===== config.mk =====
export PLATFORM = ihp-sg13g2
export DESIGN_NAME = inv_addkey_mix_seq
export DESIGN_NICKNAME = d
export VERILOG_FILES = /design/src/rtl/aes_pkg.sv /design/src/rtl/inv_mix_columns.sv /design/src/rtl/inv_addkey_mix_seq.sv
export SDC_FILE = /design/constraint.sdc
export NUM_CORES = 1
export LEC_CHECK = 0
export ABC_CLOCK_PERIOD_IN_PS = 1950
export BUFFER_PORTS_ARGS = -buffer_cell sg13g2_buf_2
export CORE_AREA = 20 20 224 227
export DETAILED_ROUTE_END_ITERATION = 8
export DIE_AREA = 0 0 244 247
export GPL_TIMING_DRIVEN = 1
export PLACE_DENSITY = 0.79
export SLEW_MARGIN = 20
export SYNTH_ARGS = -nofsm -noshare
export SYNTH_HDL_FRONTEND = slang
export SYNTH_SLANG_ARGS = --single-unit

===== constraint.sdc =====
create_clock -name i_Clk -period 1.95 [get_ports i_Clk]
set_input_delay 0.585 -clock i_Clk [delete_from_list [all_inputs] [get_ports i_Clk]]
set_output_delay 0.585 -clock i_Clk [all_outputs]
set_load 0.02 [all_outputs]

===== src/rtl/aes_pkg.sv =====
// Shared AES constants and FSM state type for the inverse-cipher datapath.
package aes_pkg;

  localparam int STATE_W  = 128;
  localparam int COL_W    = 32;
  localparam int NUM_COLS = 4;

  typedef enum logic [1:0] {
    IDLE = 2'd0,
    MIX  = 2'd1,
    DONE = 2'd2
  } state_t;

  // Column 0 occupies the most significant word of the state.
  function automatic int col_msb(input int col);
    return STATE_W - 1 - COL_W * col;
  endfunction

endpackage


===== src/rtl/inv_mix_columns.sv =====
// InvMixColumns on one 32-bit column (byte 0 = [31:24]) over GF(2^8).
module inv_mix_columns (
  input  logic [31:0] col_in,
  output logic [31:0] col_out
);

  function automatic logic [7:0] xtime(input logic [7:0] b);
    return {b[6:0], 1'b0} ^ (b[7] ? 8'h1b : 8'h00);
  endfunction

  logic [7:0] b  [4];
  logic [7:0] x2 [4];
  logic [7:0] x4 [4];
  logic [7:0] x8 [4];
  logic [7:0] m09[4];
  logic [7:0] m0b[4];
  logic [7:0] m0d[4];
  logic [7:0] m0e[4];

  // Build 9/b/d/e multiples from the doubling chain instead of a generic multiplier.
  always_comb begin
    for (int i = 0; i < 4; i++) begin
      b[i]   = col_in[31 - 8 * i -: 8];
      x2[i]  = xtime(b[i]);
      x4[i]  = xtime(x2[i]);
      x8[i]  = xtime(x4[i]);
      m09[i] = x8[i] ^ b[i];
      m0b[i] = x8[i] ^ x2[i] ^ b[i];
      m0d[i] = x8[i] ^ x4[i] ^ b[i];
      m0e[i] = x8[i] ^ x4[i] ^ x2[i];
    end
  end

  assign col_out[31:24] = m0e[0] ^ m0b[1] ^ m0d[2] ^ m09[3];
  assign col_out[23:16] = m09[0] ^ m0e[1] ^ m0b[2] ^ m0d[3];
  assign col_out[15:8]  = m0d[0] ^ m09[1] ^ m0e[2] ^ m0b[3];
  assign col_out[7:0]   = m0b[0] ^ m0d[1] ^ m09[2] ^ m0e[3];

endmodule


===== src/rtl/inv_addkey_mix_seq.sv =====
// AES decryption-round sequencer: AddRoundKey, then column-serial InvMixColumns.
// Optional macro AES_STATE_ZEROIZE_EN clears the state buffer on the output handshake.
module inv_addkey_mix_seq
  import aes_pkg::*;
#(
  parameter int COLS_PER_CYCLE = 1
) (
  input  logic         i_Clk,
  input  logic         i_Rst_n,
  input  logic         i_Valid,
  output logic         o_Ready,
  input  logic [127:0] i_Data,
  input  logic [127:0] i_Key,
  input  logic         i_Skip_Mix,
  output logic         o_Valid,
  input  logic         i_Ready,
  output logic [127:0] o_Data
);

  localparam int         GROUPS     = NUM_COLS / COLS_PER_CYCLE;
  localparam logic [1:0] LAST_GROUP = 2'(GROUPS - 1);

  state_t             state;
  logic [1:0]         mix_cnt;
  logic [STATE_W-1:0] buffer;
  logic               skip_flag;

  logic [COL_W-1:0]   cols    [NUM_COLS];
  logic [COL_W-1:0]   new_cols[NUM_COLS];
  logic [COL_W-1:0]   mix_in  [COLS_PER_CYCLE];
  logic [COL_W-1:0]   mix_out [COLS_PER_CYCLE];
  logic [1:0]         col_idx [COLS_PER_CYCLE];
  logic [STATE_W-1:0] mixed_buffer;
  logic               accept;

  // Each column slot takes the InvMixColumns result only while its group is active.
  for (genvar c = 0; c < NUM_COLS; c++) begin : g_col
    assign cols[c]     = buffer[col_msb(c) -: COL_W];
    assign new_cols[c] = (mix_cnt == 2'(c / COLS_PER_CYCLE)) ?
                         mix_out[c % COLS_PER_CYCLE] : cols[c];
  end

  for (genvar g = 0; g < COLS_PER_CYCLE; g++) begin : g_mix
    assign col_idx[g] = mix_cnt * 2'(COLS_PER_CYCLE) + 2'(g);
    assign mix_in[g]  = cols[col_idx[g]];

    inv_mix_columns u_inv_mix_columns (
      .col_in  (mix_in[g]),
      .col_out (mix_out[g])
    );
  end

  assign mixed_buffer = {new_cols[0], new_cols[1], new_cols[2], new_cols[3]};

  // DONE with downstream ready frees the slot in the same cycle, so no bubble.
  assign o_Ready = (state == IDLE) | ((state == DONE) & i_Ready);
  assign accept  = o_Ready & i_Valid;
  assign o_Data  = buffer;

  always_ff @(posedge i_Clk) begin
    if (!i_Rst_n) begin
      state     <= IDLE;
      mix_cnt   <= 2'd0;
      buffer    <= '0;
      skip_flag <= 1'b0;
      o_Valid   <= 1'b0;
    end else if (accept) begin
      buffer    <= i_Data ^ i_Key;
      skip_flag <= i_Skip_Mix;
      mix_cnt   <= 2'd0;
      state     <= i_Skip_Mix ? DONE : MIX;
      o_Valid   <= i_Skip_Mix;
    end else begin
      case (state)
        MIX: begin
          if (!skip_flag) begin
            buffer <= mixed_buffer;
          end
          mix_cnt <= mix_cnt + 2'd1;
          if (mix_cnt == LAST_GROUP) begin
            state   <= DONE;
            o_Valid <= 1'b1;
          end
        end
        DONE: begin
          if (i_Ready) begin
            state   <= IDLE;
            o_Valid <= 1'b0;
`ifdef AES_STATE_ZEROIZE_EN
            buffer    <= '0;
            skip_flag <= 1'b0;
`else
            buffer    <= buffer;
`endif
          end
        end
        default: begin
          state   <= IDLE;
          o_Valid <= 1'b0;
        end
      endcase
    end
  end

endmodule


==> results of run 1 <==
synth_stat cells (all sizes together):
library cell / count / area share
a21oi: 131 / 0.065
a221oi: 4 / 0.0032
a22oi: 7 / 0.0041
and2: 6 / 0.0030
buf: 94 / 0.050
dfrbpq: 133 / 0.35
inv: 1 / 0.00030
mux4: 32 / 0.066
nand2: 23 / 0.0091
nand2b: 45 / 0.022
nor2: 14 / 0.0055
nor2b: 75 / 0.037
nor3: 3 / 0.0015
o21ai: 228 / 0.11
or3: 1 / 0.00069
tiehi: 1 / 0.00039
xnor2: 179 / 0.14
xor2: 156 / 0.12
cells by family after synthesis:
kind of cell	count (synthesis)	share of synthesized area
XOR/XNOR	335	0.265
flip-flops	133	0.355
AO/OA/AOI/OAI	370	0.185
AND/OR/NAND/NOR	167	0.0790
multiplexers	32	0.0664
other	1	0.000395
buffers and inverters	95	0.0505
what timing repair did:
action / in CTS / in global routing
setup buffers: 41 / 65
pin swaps: 51 / 130
resized for setup: 11 / 53
setup endpoints to repair: 114 / 125
metrics by stage:
step | worst slack (ns) | utilization | cell area [µm²]
6_report | -0.171 | 0.637 | 26500
5_1_grt | -0.261 | 0.637 | 26500
4_1_cts | -0.0111 | 0.620 | 25800
3_5_place_dp | -0.194 | 0.573 | 23800
3_3_place_gp | -0.157 | 0.573 | 23800
2_1_floorplan | 0.106 | - | 19300
power by group through the flow:
stage          Clock (µW)  Sequential (µW)  Combinational (µW)
2_1_floorplan           0             4450                4610
3_5_place_dp            0             4330                7700
3_3_place_gp            0             4330                7610
5_1_grt              3630             4340               10900
4_1_cts              3490             4310                8500
6_report             3490             4310               10100
worst max-delay path, stage by stage, from the launching register on:
cell      delay, ns
dfrbpq_2       0.23
buf_16         0.11
buf_16         0.08
mux4_1         0.23
xnor2_1        0.17
xnor2_1        0.15
buf_2          0.13
buf_1          0.09
xnor2_1        0.12
buf_2          0.13
xor2_1         0.15
xnor2_1        0.10
buf_4          0.10
o21ai_1        0.09
nor2b_1        0.11
cell type report:
class	instances	area, µm²	share of cell area
Timing Repair Buffer	683	6380	0.241
Tie cell	133	965	0.0365
Clock inverter	5	27.2	0.00103
Clock buffer	49	1500	0.0569
Multi-Input combinational cell	904	11100	0.418
Inverter	1	5.44	0.000206
Sequential cell	133	6520	0.246
placed cells by master (no fill, tap or decap), drive strengths merged:
| cell type | count |
|---|---|
| buf | 732 |
| o21ai | 228 |
| xnor2 | 179 |
| xor2 | 156 |
| tiehi | 133 |
| dfrbpq | 133 |
| a21oi | 131 |
| nor2b | 75 |
| nand2b | 45 |
| mux4 | 32 |
| nand2 | 23 |
| nor2 | 14 |
| a22oi | 7 |
| and2 | 6 |
| inv | 6 |
| a221oi | 4 |
| nor3 | 3 |
| or3 | 1 |
flip-flops by register name (all words and copies together) (netlist names):
name and cells:
state 1, o_Valid 1, mix_cnt 2, o_Data 128, skip_flag 1
worst paths after layout:
kind | to | depth (start not counted) | from | slack, ns
min | o_Data[64] | 2 | o_Data[64] | 0.36
min reg2reg | o_Data[64] | 2 | o_Data[64] | 0.36
max | o_Data[61] | 14 | mix_cnt[0] | -0.17
max reg2reg | o_Data[61] | 14 | mix_cnt[0] | -0.17
routing by layer:
metal | global-route usage | vias to the layer above
Metal2 | 0.309 | 5082
Metal3 | 0.185 | 454
Metal5 | 0.000291 | -
Metal4 | 0.00193 | 0
Metal1 | - | 5421
==> summary.md, run 1 <==
| Metric | Value |
|---|---|
| Max-fanout violation count | 1 |
| Clock slew at reported path FFs | 0.03 ns |
| Fin cells | 1,908 |
| Metal2 Wirelength | between 30,000 and 40,000 µm |
| Grt total ovfl | 0 |
| FILL cells | 2,098 |
| Clock power share | 0.194 |
| First-pass GRT wire length | about 80,000 µm |
| RSZ-0062 raised after global routing | true |
| Routed length on Metal4 | 3700 µm |
| Vias in the first global route | 10,600 |
| Iter 0 DRT Violations | 712 |
| Hpwl dp | about 47,000 µm |
| Combinational Power Share | 0.565 |
| Skew-Pair Late Insertion Delay | 0.38 ns |
| Die H | 247 µm |
| Leakage | between 1 and 1.5 µW |
| Layout Area Growth over Synthesis | 44.0% |
| Total track usage | 0.121 |
| CTS Buf Count | 49 |
| Synthesized area | 0.0184 mm² |
| Diode count | 0 |
| Crit. End Element | register |
| Critical Path RT | between 2 and 2.5 ns |
| Final setup fails | 65 |
| DRC violations left | 0 |
| Yosys warnings | 1 |
| Die area | 0.0603 mm² |
| Cts-stage hold buffer count | 0 |
| Io pins | 391 |
| WS Path Type | reg -> reg |
| Max-Cap Viols | 0 |
| Starting density of the core | 0.442 |
| Count of different cell masters after synthesis | 22 |
| Share of post-route cells with drive strength above 1 | 0.305 |
| Cell count after synthesis | approximately 1,100 |
| Internal | 11,400 µW |
| Final Critical Period | approximately 2.1 ns |
| Period utilisation layout | 1.09 |
| Worst-path maximum fanout | 8 |
| Pwr Density | 677 mW/mm² |
| Post-synthesis sequential area ratio | 0.355 |
| Tap cells | 0 |
| Avg WL per Cell | about 30 µm |
| Status | finished with violations |
| # port buffers | 390 |
| Maximum clock frequency | around 470 MHz |
| Std-Cell Rows | 54 |
| TritonRoute pass-1 iters | 4 |
| Final nets | roughly 2,200 |
| Worst clock skew | 0.0101 ns |
| CP arrival | 2.37 ns |
| # H-tree levels | 5 |
| Power consumption | 17,900 µW |
| Total negative slack | -4.01 ns |
| Routed Wire Length | 59,000 µm |
| Total number of vias | 11,000 |
| Metal3 wire len | 24,600 µm |
| Failing checks | fanout limit, setup timing |
| Syn Area/Cell | 16.2 µm² |
| Worst-Margin Slew | 0.305 ns |
| Psw | 6540 µW |
| TritonCTS clock tree | built |
| Min-Delay Path Class | reg -> reg |
| Sw frac | 0.365 |
| Uppermost routed layer | Metal4 |
| Hold Violations, Final | 0 |
| Die Wd | 244 µm |
| Max-slew violation count | 0 |
| Via/cell ratio | 5.74 |
| Routability congestion estimate | between 0.6 and 0.7 |
| Normalized max-slew margin | 0.879 |
| CP Launch Type | register |
| Tightest hold margin | 0.365 ns |
| Min setup slack post-route | -0.171 ns |
| Max clock buf depth | 3 |
| Root buffer cell | buf_8 |
| Dpl cells | 1,762 |
| Largest net degree at the start of global routing | 17 |
| Initial antenna violation count | 0 |
| Seq cells post-synth | 133 |
| Peak VDD IR | 24.2 mV |
| Flop pwr share | 0.241 |
| Detail Route Antenna Nets | 0 |
| # clock sinks | 133 |
| Core box area | 0.0415 mm² |
Power figures use the tool's default switching activity.
==> run 2, diff against run 1 <==
ABC_CLOCK_PERIOD_IN_PS = 1990   (was 1950)
CORE_AREA = 20 20 247 205   (was 20 20 224 227)
DIE_AREA = 0 0 267 225   (was 0 0 244 247)
PLACE_DENSITY = 0.77   (was 0.79)
clock period = 1.99 ns   (was 1.95 ns; I/O delays follow)
==> run 2 against run 1 <==
Compared with the run above:
- the run still ends with fanout limit, setup timing unresolved
- clock power shrank 2%
- die area shrank 0.32%
- worst hold slack gained 0.016 ns
- setup slack gained 0.088 ns
- clock skew shrank 0.0022 ns
- global-route usage shrank 0.22 points
- non-clock buffer count grew 13
- via count shrank 2.1%
- sequential cell count is the same
- critical path depth is the same
- critical path type unchanged
- largest power group unchanged
==> summary.md, run 2 (synthesis gave the netlist of run 1 again) <==
| Metric | Value |
|---|---|
| Iter 0 DRT Violations | 675 (-5.2%) |
| Clock power share | 0.195 (about the same) |
| Max-slew violation count | 0 (unchanged) |
| Final nets | 2,179 (+0.60%) |
| WS Path Type | reg -> reg |
| Final setup fails | 41 (-37%) |
| CP Launch Type | register |
| Avg WL per Cell | 30.0 µm (-2.9%) |
| Worst clock skew | 0.00792 ns (-0.00220 ns) |
| # H-tree levels | 5 (unchanged) |
| Commonest non-fill, non-tap cell in the layout | buf_2 |
| Vias in the first global route | 10,700 (+0.96%) |
| TritonCTS clock tree | built |
| Max-fanout violation count | 1 (unchanged) |
| Root buffer cell | buf_8 |
| Clock slew at reported path FFs | 0.03 ns (about the same) |
| Period utilisation layout | 1.04 (-0.0461) |
| Share of post-route cells with drive strength above 1 | 0.308 (+0.00262) |
| Skew-Pair Late Insertion Delay | 0.37 ns (about the same) |
| Crit. End Element | register |
| DRC violations left | 0 (unchanged) |
| # clock sinks | 133 (unchanged) |
| Normalized max-slew margin | 0.885 (+0.00638) |
| Critical Path RT | 2.23 ns (+0.03 ns) |
| Total number of vias | 10,700 (-2.1%) |
| RSZ-0062 raised after global routing | true |
| Hpwl dp | 47,000 µm (about the same) |
| CTS Buf Count | 49 (unchanged) |
| CP peak stage delay | 0.25 ns (+0.02 ns) |
| Initial antenna violation count | 0 (unchanged) |
| Final Critical Period | 2.07 ns (-0.0483 ns) |
| Io pins | 391 (unchanged) |
| Core box area | 0.0411 mm² (-1.0%) |
| CP arrival | 2.31 ns (-0.06 ns) |
| Internal | 11,100 µW (-2.9%) |
| Sw frac | 0.367 (+0.00233) |
| Worst-path maximum fanout | 6 (-2) |
| Die Wd | 267 µm (+9.4%) |
| CP most frequent cell | xnor2_1 |
| Grt total ovfl | 0 (unchanged) |
| CP Cell Sequence | buf_16 > buf_8 > mux4_1 > buf_2 > buf_8 > buf_1 > xnor2_1 > xnor2_1 > xnor2_1 > xnor2_1 > xnor2_1 > buf_4 > o21ai_1 > nor2b_1 |
| Layout Area Growth over Synthesis | 45.8% |
| Failing checks | fanout limit, setup timing |
| Via/cell ratio | 5.58 (-2.8%) |
| Leakage | 1.12 µW (-3.3%) |
| Placement Setup Slack | -0.169 ns (+0.0251 ns) |
| Diode count | 0 (unchanged) |
| TritonRoute pass-1 iters | 4 (unchanged) |
| Most frequent cells in the layout | buf_2, o21ai_1, buf_1, xnor2_1, xor2_1 |
| Routability congestion estimate | 0.632 (+4.5%) |
| Min-Delay Path Class | reg -> reg |
| Peak VDD IR | 13.5 mV (-44%) |
| Power consumption | 17,500 µW (-2.5%) |
| Worst-Margin Slew | 0.289 ns (-0.0160 ns) |
| Routed Wire Length | 57,700 µm (-2.2%) |
| Tap cells | 0 (unchanged) |
| Final Util | 0.652 (+0.0149) |
| Pwr Density | 652 mW/mm² (-3.7%) |
| Maximum clock frequency | 482 MHz (+2.3%) |
| Largest net degree at the start of global routing | 17 (unchanged) |
| Combinational Power Share | 0.563 (-0.002) |
| Detail Route Antenna Nets | 0 (unchanged) |
| Psw | 6420 µW (-1.9%) |
| Std-Cell Rows | 48 (-11%) |
| Status | finished with violations |
| Max clock buf depth | 3 (unchanged) |
| Hold Violations, Final | 0 (unchanged) |
| Crit path buffers/inverters | 6 (unchanged) |
| Max-Cap Viols | 0 (unchanged) |
| Die H | 225 µm (-8.9%) |
| Starting density of the core | 0.447 (+0.00469) |
| Max reg flops | 128 (unchanged) |
| Top Family by Delay on Critical Path | XOR/XNOR gates |
| First-pass GRT wire length | 81,500 µm (-0.44%) |
| # port buffers | 390 (unchanged) |
| Min setup slack post-route | -0.0830 ns (+0.0883 ns) |
| Flop pwr share | 0.242 (about the same) |
| Die area | 0.0601 mm² (-0.32%) |
| Total negative slack | -1.28 ns (+2.72 ns) |
| CP max-delay cell | mux4_1 |
| Total track usage | 0.119 (-0.00223) |
-- run 2: changes by cell type in the layout (fill, tap and decap cells not counted), sizes merged --
cell / delta
buf: +13
-- run 2: power groups by stage --
stage	Combinational [µW]	Sequential [µW]	Clock, µW
global route	10500	4250	3550
finish	9840	4230	3410
floorplan	4520	4360	0
global placement	7950	4240	0
CTS	8440	4220	3410
detailed placement	8050	4250	0
-- run 2: repair_timing --
item,4_1_cts,5_1_grt
setup endpoints to repair,88,124
resized for setup,4,74
pin swaps,17,122
setup buffers,20,68
hold buffers,0,0
-- run 2: path summary, 6_finish.rpt --
path / startpoint / slack (ns) / cells after the start / end
min reg2reg: o_Data[96] / 0.38 / 2 / o_Data[96]
max: mix_cnt[0] / -0.08 / 14 / o_Data[38]
max reg2reg: mix_cnt[0] / -0.08 / 14 / o_Data[38]
min: o_Data[96] / 0.38 / 2 / o_Data[96]
-- run 2: per-stage QoR --
stage,area [µm²],std cells,hold slack (ns)
final,26800,1921,0.381
after CTS,25800,1856,0.356
after global routing,26800,1921,0.399
after detailed placement,24000,1782,0.349
after floorplan,19300,1265,0.353
after global placement,24000,1782,0.341
-- run 2: worst register-to-register path, delay by kind of cell, from the launching register on --
kind	cells	stage delay, ns
compound gates	1	0.09
xor+xnor	5	0.70
buf+inv	6	0.57
flops	1	0.21
mux	1	0.25
simple gates	1	0.12
-- run 2: layout make-up --
| class | count | area [µm²] |
|---|---|---|
| Timing Repair Buffer | 696 | 6670 |
| Clock inverter | 5 | 27.2 |
| Tie cell | 133 | 965 |
| Multi-Input combinational cell | 904 | 11100 |
| Inverter | 1 | 5.44 |
| Sequential cell | 133 | 6520 |
| Clock buffer | 49 | 1500 |
| Fill cell | 2038 | 14300 |
-- run 2: routing by layer --
| metal | routed length [µm] | global-route usage |
|---|---|---|
| Metal5 | 0 | 0 |
| Metal3 | 25200 | 0.194 |
| Metal4 | 2390 | 0.00137 |
| Metal2 | 30100 | 0.290 |
==> run 3, diff against run 2 <==
REMOVE_ABC_BUFFERS = 1   (was not set)
==> run 3 against run 2 <==
Compared with the run above:
- the run still ends with fanout limit, setup timing unresolved
- count of clock-buffer cells in the layout did not move
- sequential share of layout area up 0.17 points
- core utilization fell by 0.43 points
- clock power hardly changed
- highest routed layer is now Metal5
- critical endpoint is now o_Data[91]
==> summary.md, run 3 (synthesis gave the netlist of run 1 again) <==
| Metric | Value |
|---|---|
| Die Wd | 267 µm (unchanged) |
| Metal4 usage | 0.00309 (+0.00173) |
| Std-Cell Rows | 48 (unchanged) |
| TritonCTS clock tree | built |
| Max-fanout violation count | 1 (unchanged) |
| Worst clock skew | 0.0133 ns (+0.00541 ns) |
| Iter 0 DRT Violations | 644 (-4.6%) |
| Area after DPL | 0.0236 mm² (-1.8%) |
| Detail Route Antenna Nets | 0 (unchanged) |
| Max reg flops | 128 (unchanged) |
| # clock sinks | 133 (unchanged) |
| Hold Violations, Final | 0 (unchanged) |
| TritonRoute pass-1 iters | 5 (+1) |
| Die H | 225 µm (unchanged) |
| Max-Cap Viols | 0 (unchanged) |
| Worst-Margin Slew | 0.294 ns (+0.00553 ns) |
| Commonest non-fill, non-tap cell in the layout | buf_2 |
| Total track usage | 0.120 (+0.00120) |
| Peak VDD IR | 19.3 mV (+42%) |
| Routed Wire Length | 58,600 µm (+1.6%) |
| First-pass GRT wire length | 81,900 µm (+0.52%) |
| Total number of vias | 10,700 (+0.17%) |
| CP Launch Type | register |
| Min setup slack post-route | -0.164 ns (-0.0811 ns) |
| Dpl cells | 1,746 (-2.0%) |
| Leakage | 1.12 µW (+0.12%) |
| Root buffer cell | buf_8 |
| Hpwl dp | 46,800 µm (-0.42%) |
| Via/cell ratio | 5.55 (-0.56%) |
| Crit. End Element | register |
| RSZ-0062 raised after global routing | true |
| Diode count | 0 (unchanged) |
| DRC violations left | 0 (unchanged) |
| Max clock buf depth | 3 (unchanged) |
| Layout Area Growth over Synthesis | 44.8% |
| Failing checks | fanout limit, setup timing |
| Clock slew at reported path FFs | 0.03 ns (about the same) |
| Placement Setup Slack | -0.195 ns (-0.0256 ns) |
| GR Layer Usage Metal3 | 0.217 (+0.0227) |
| Normalized max-slew margin | 0.883 (-0.00220) |
| Status | finished with violations |
| Final setup fails | 84 (+100%) |
| Cts-stage hold buffer count | 0 (unchanged) |
| Tap cells | 0 (unchanged) |
| Metal2 Use GR | 0.265 (-0.0254) |
| Max-slew violation count | 0 (unchanged) |
| Final nets | 2,193 (+0.64%) |
| Io pins | 391 (unchanged) |
| Period utilisation layout | 1.08 (+0.0407) |
| WS Path Type | reg -> reg |
| Skew-Pair Late Insertion Delay | 0.38 ns (about the same) |
| Avg WL per Cell | 30.3 µm (+0.87%) |
| Routability congestion estimate | 0.650 (+2.8%) |
| Grt total ovfl | 0 (unchanged) |
| Core box area | 0.0411 mm² (unchanged) |
| Most Used Layer, Global Route | Metal2 |
| # port buffers | 390 (unchanged) |
| Fin cells | 1,935 (+0.73%) |
| Worst-path maximum fanout | 7 (+1) |
| Die area | 0.0601 mm² (unchanged) |
| Critical Path RT | 2.24 ns (about the same) |
| Design area | 0.0266 mm² (-0.66%) |
| Power consumption | 16,500 µW (-5.6%) |
| CP arrival | 2.40 ns (+0.09 ns) |
| Vias in the first global route | 10,700 (-0.13%) |
| # H-tree levels | 5 (unchanged) |
| Final Critical Period | 2.15 ns (+0.0811 ns) |
| Min-Delay Path Class | reg -> reg |
| Starting density of the core | 0.447 (unchanged) |
| Initial antenna violation count | 0 (unchanged) |
| Maximum clock frequency | 464 MHz (-3.8%) |
| Pwr Density | 620 mW/mm² (-5.0%) |
| CTS Buf Count | 49 (unchanged) |
| Final Util | 0.647 (-0.00433) |
| Largest net degree at the start of global routing | 17 (unchanged) |
| Share of post-route cells with drive strength above 1 | 0.292 (-0.0157) |
| Most frequent cells in the layout | buf_2, o21ai_1, buf_1, xnor2_1, xor2_1 |
[run 3: layer usage]
metal | wire length [µm] | vias to the layer above
Metal5 | 55 | -
Metal4 | 2280 | 8
Metal3 | 28200 | 361
Metal2 | 28100 | 4910
Metal1 | - | 5465
[run 3: worst max-delay path: stages (launching register included)]
cell and delay (ns):
dfrbpq_2 0.22, buf_16 0.10, buf_1 0.08, buf_8 0.09, mux4_1 0.29, xor2_1 0.17
xor2_1 0.24, xnor2_1 0.17, xnor2_1 0.13, buf_2 0.12, xnor2_1 0.08, buf_4 0.10
o21ai_1 0.10, nor2b_2 0.14
[run 3: final timing paths]
path | startpoint | to | slack, ns | depth (start not counted)
max | mix_cnt[0] | o_Data[91] | -0.16 | 13
min | o_Data[51] | o_Data[51] | 0.35 | 2
max reg2reg | mix_cnt[0] | o_Data[91] | -0.16 | 13
min reg2reg | o_Data[51] | o_Data[51] | 0.35 | 2
[run 3: what timing repair did]
| action | CTS | global route |
|---|---|---|
| setup buffers | 51 | 92 |
| resized for setup | 8 | 57 |
| endpoints found under the setup margin | 104 | 122 |
| pin swaps | 48 | 134 |
[run 3: area by class of cell]
class	instances	area [µm²]
clock buffer	49	1500
fill	2047	14500
sequential	133	6520
timing repair buffer	710	6620
tie	133	965
inverter	1	5.44
clock inverter	5	27.2
multi-input combinational	904	11000
[run 3: where the power goes]
| part | internal [µW] | switching [µW] |
|---|---|---|
| Sequential | 4040 | 191 |
| Clock | 2390 | 1030 |
| Combinational | 4020 | 4820 |
| Total | 10400 | 6040 |
[run 3: through the flow]
step	hold slack [ns]	TNS, ns
final	0.349	-4.93
after global routing	0.374	-13.80
after CTS	0.347	-0.206
after detailed placement	0.340	-6.63
after global placement	0.341	-2.65
after floorplan	0.353	-218.07
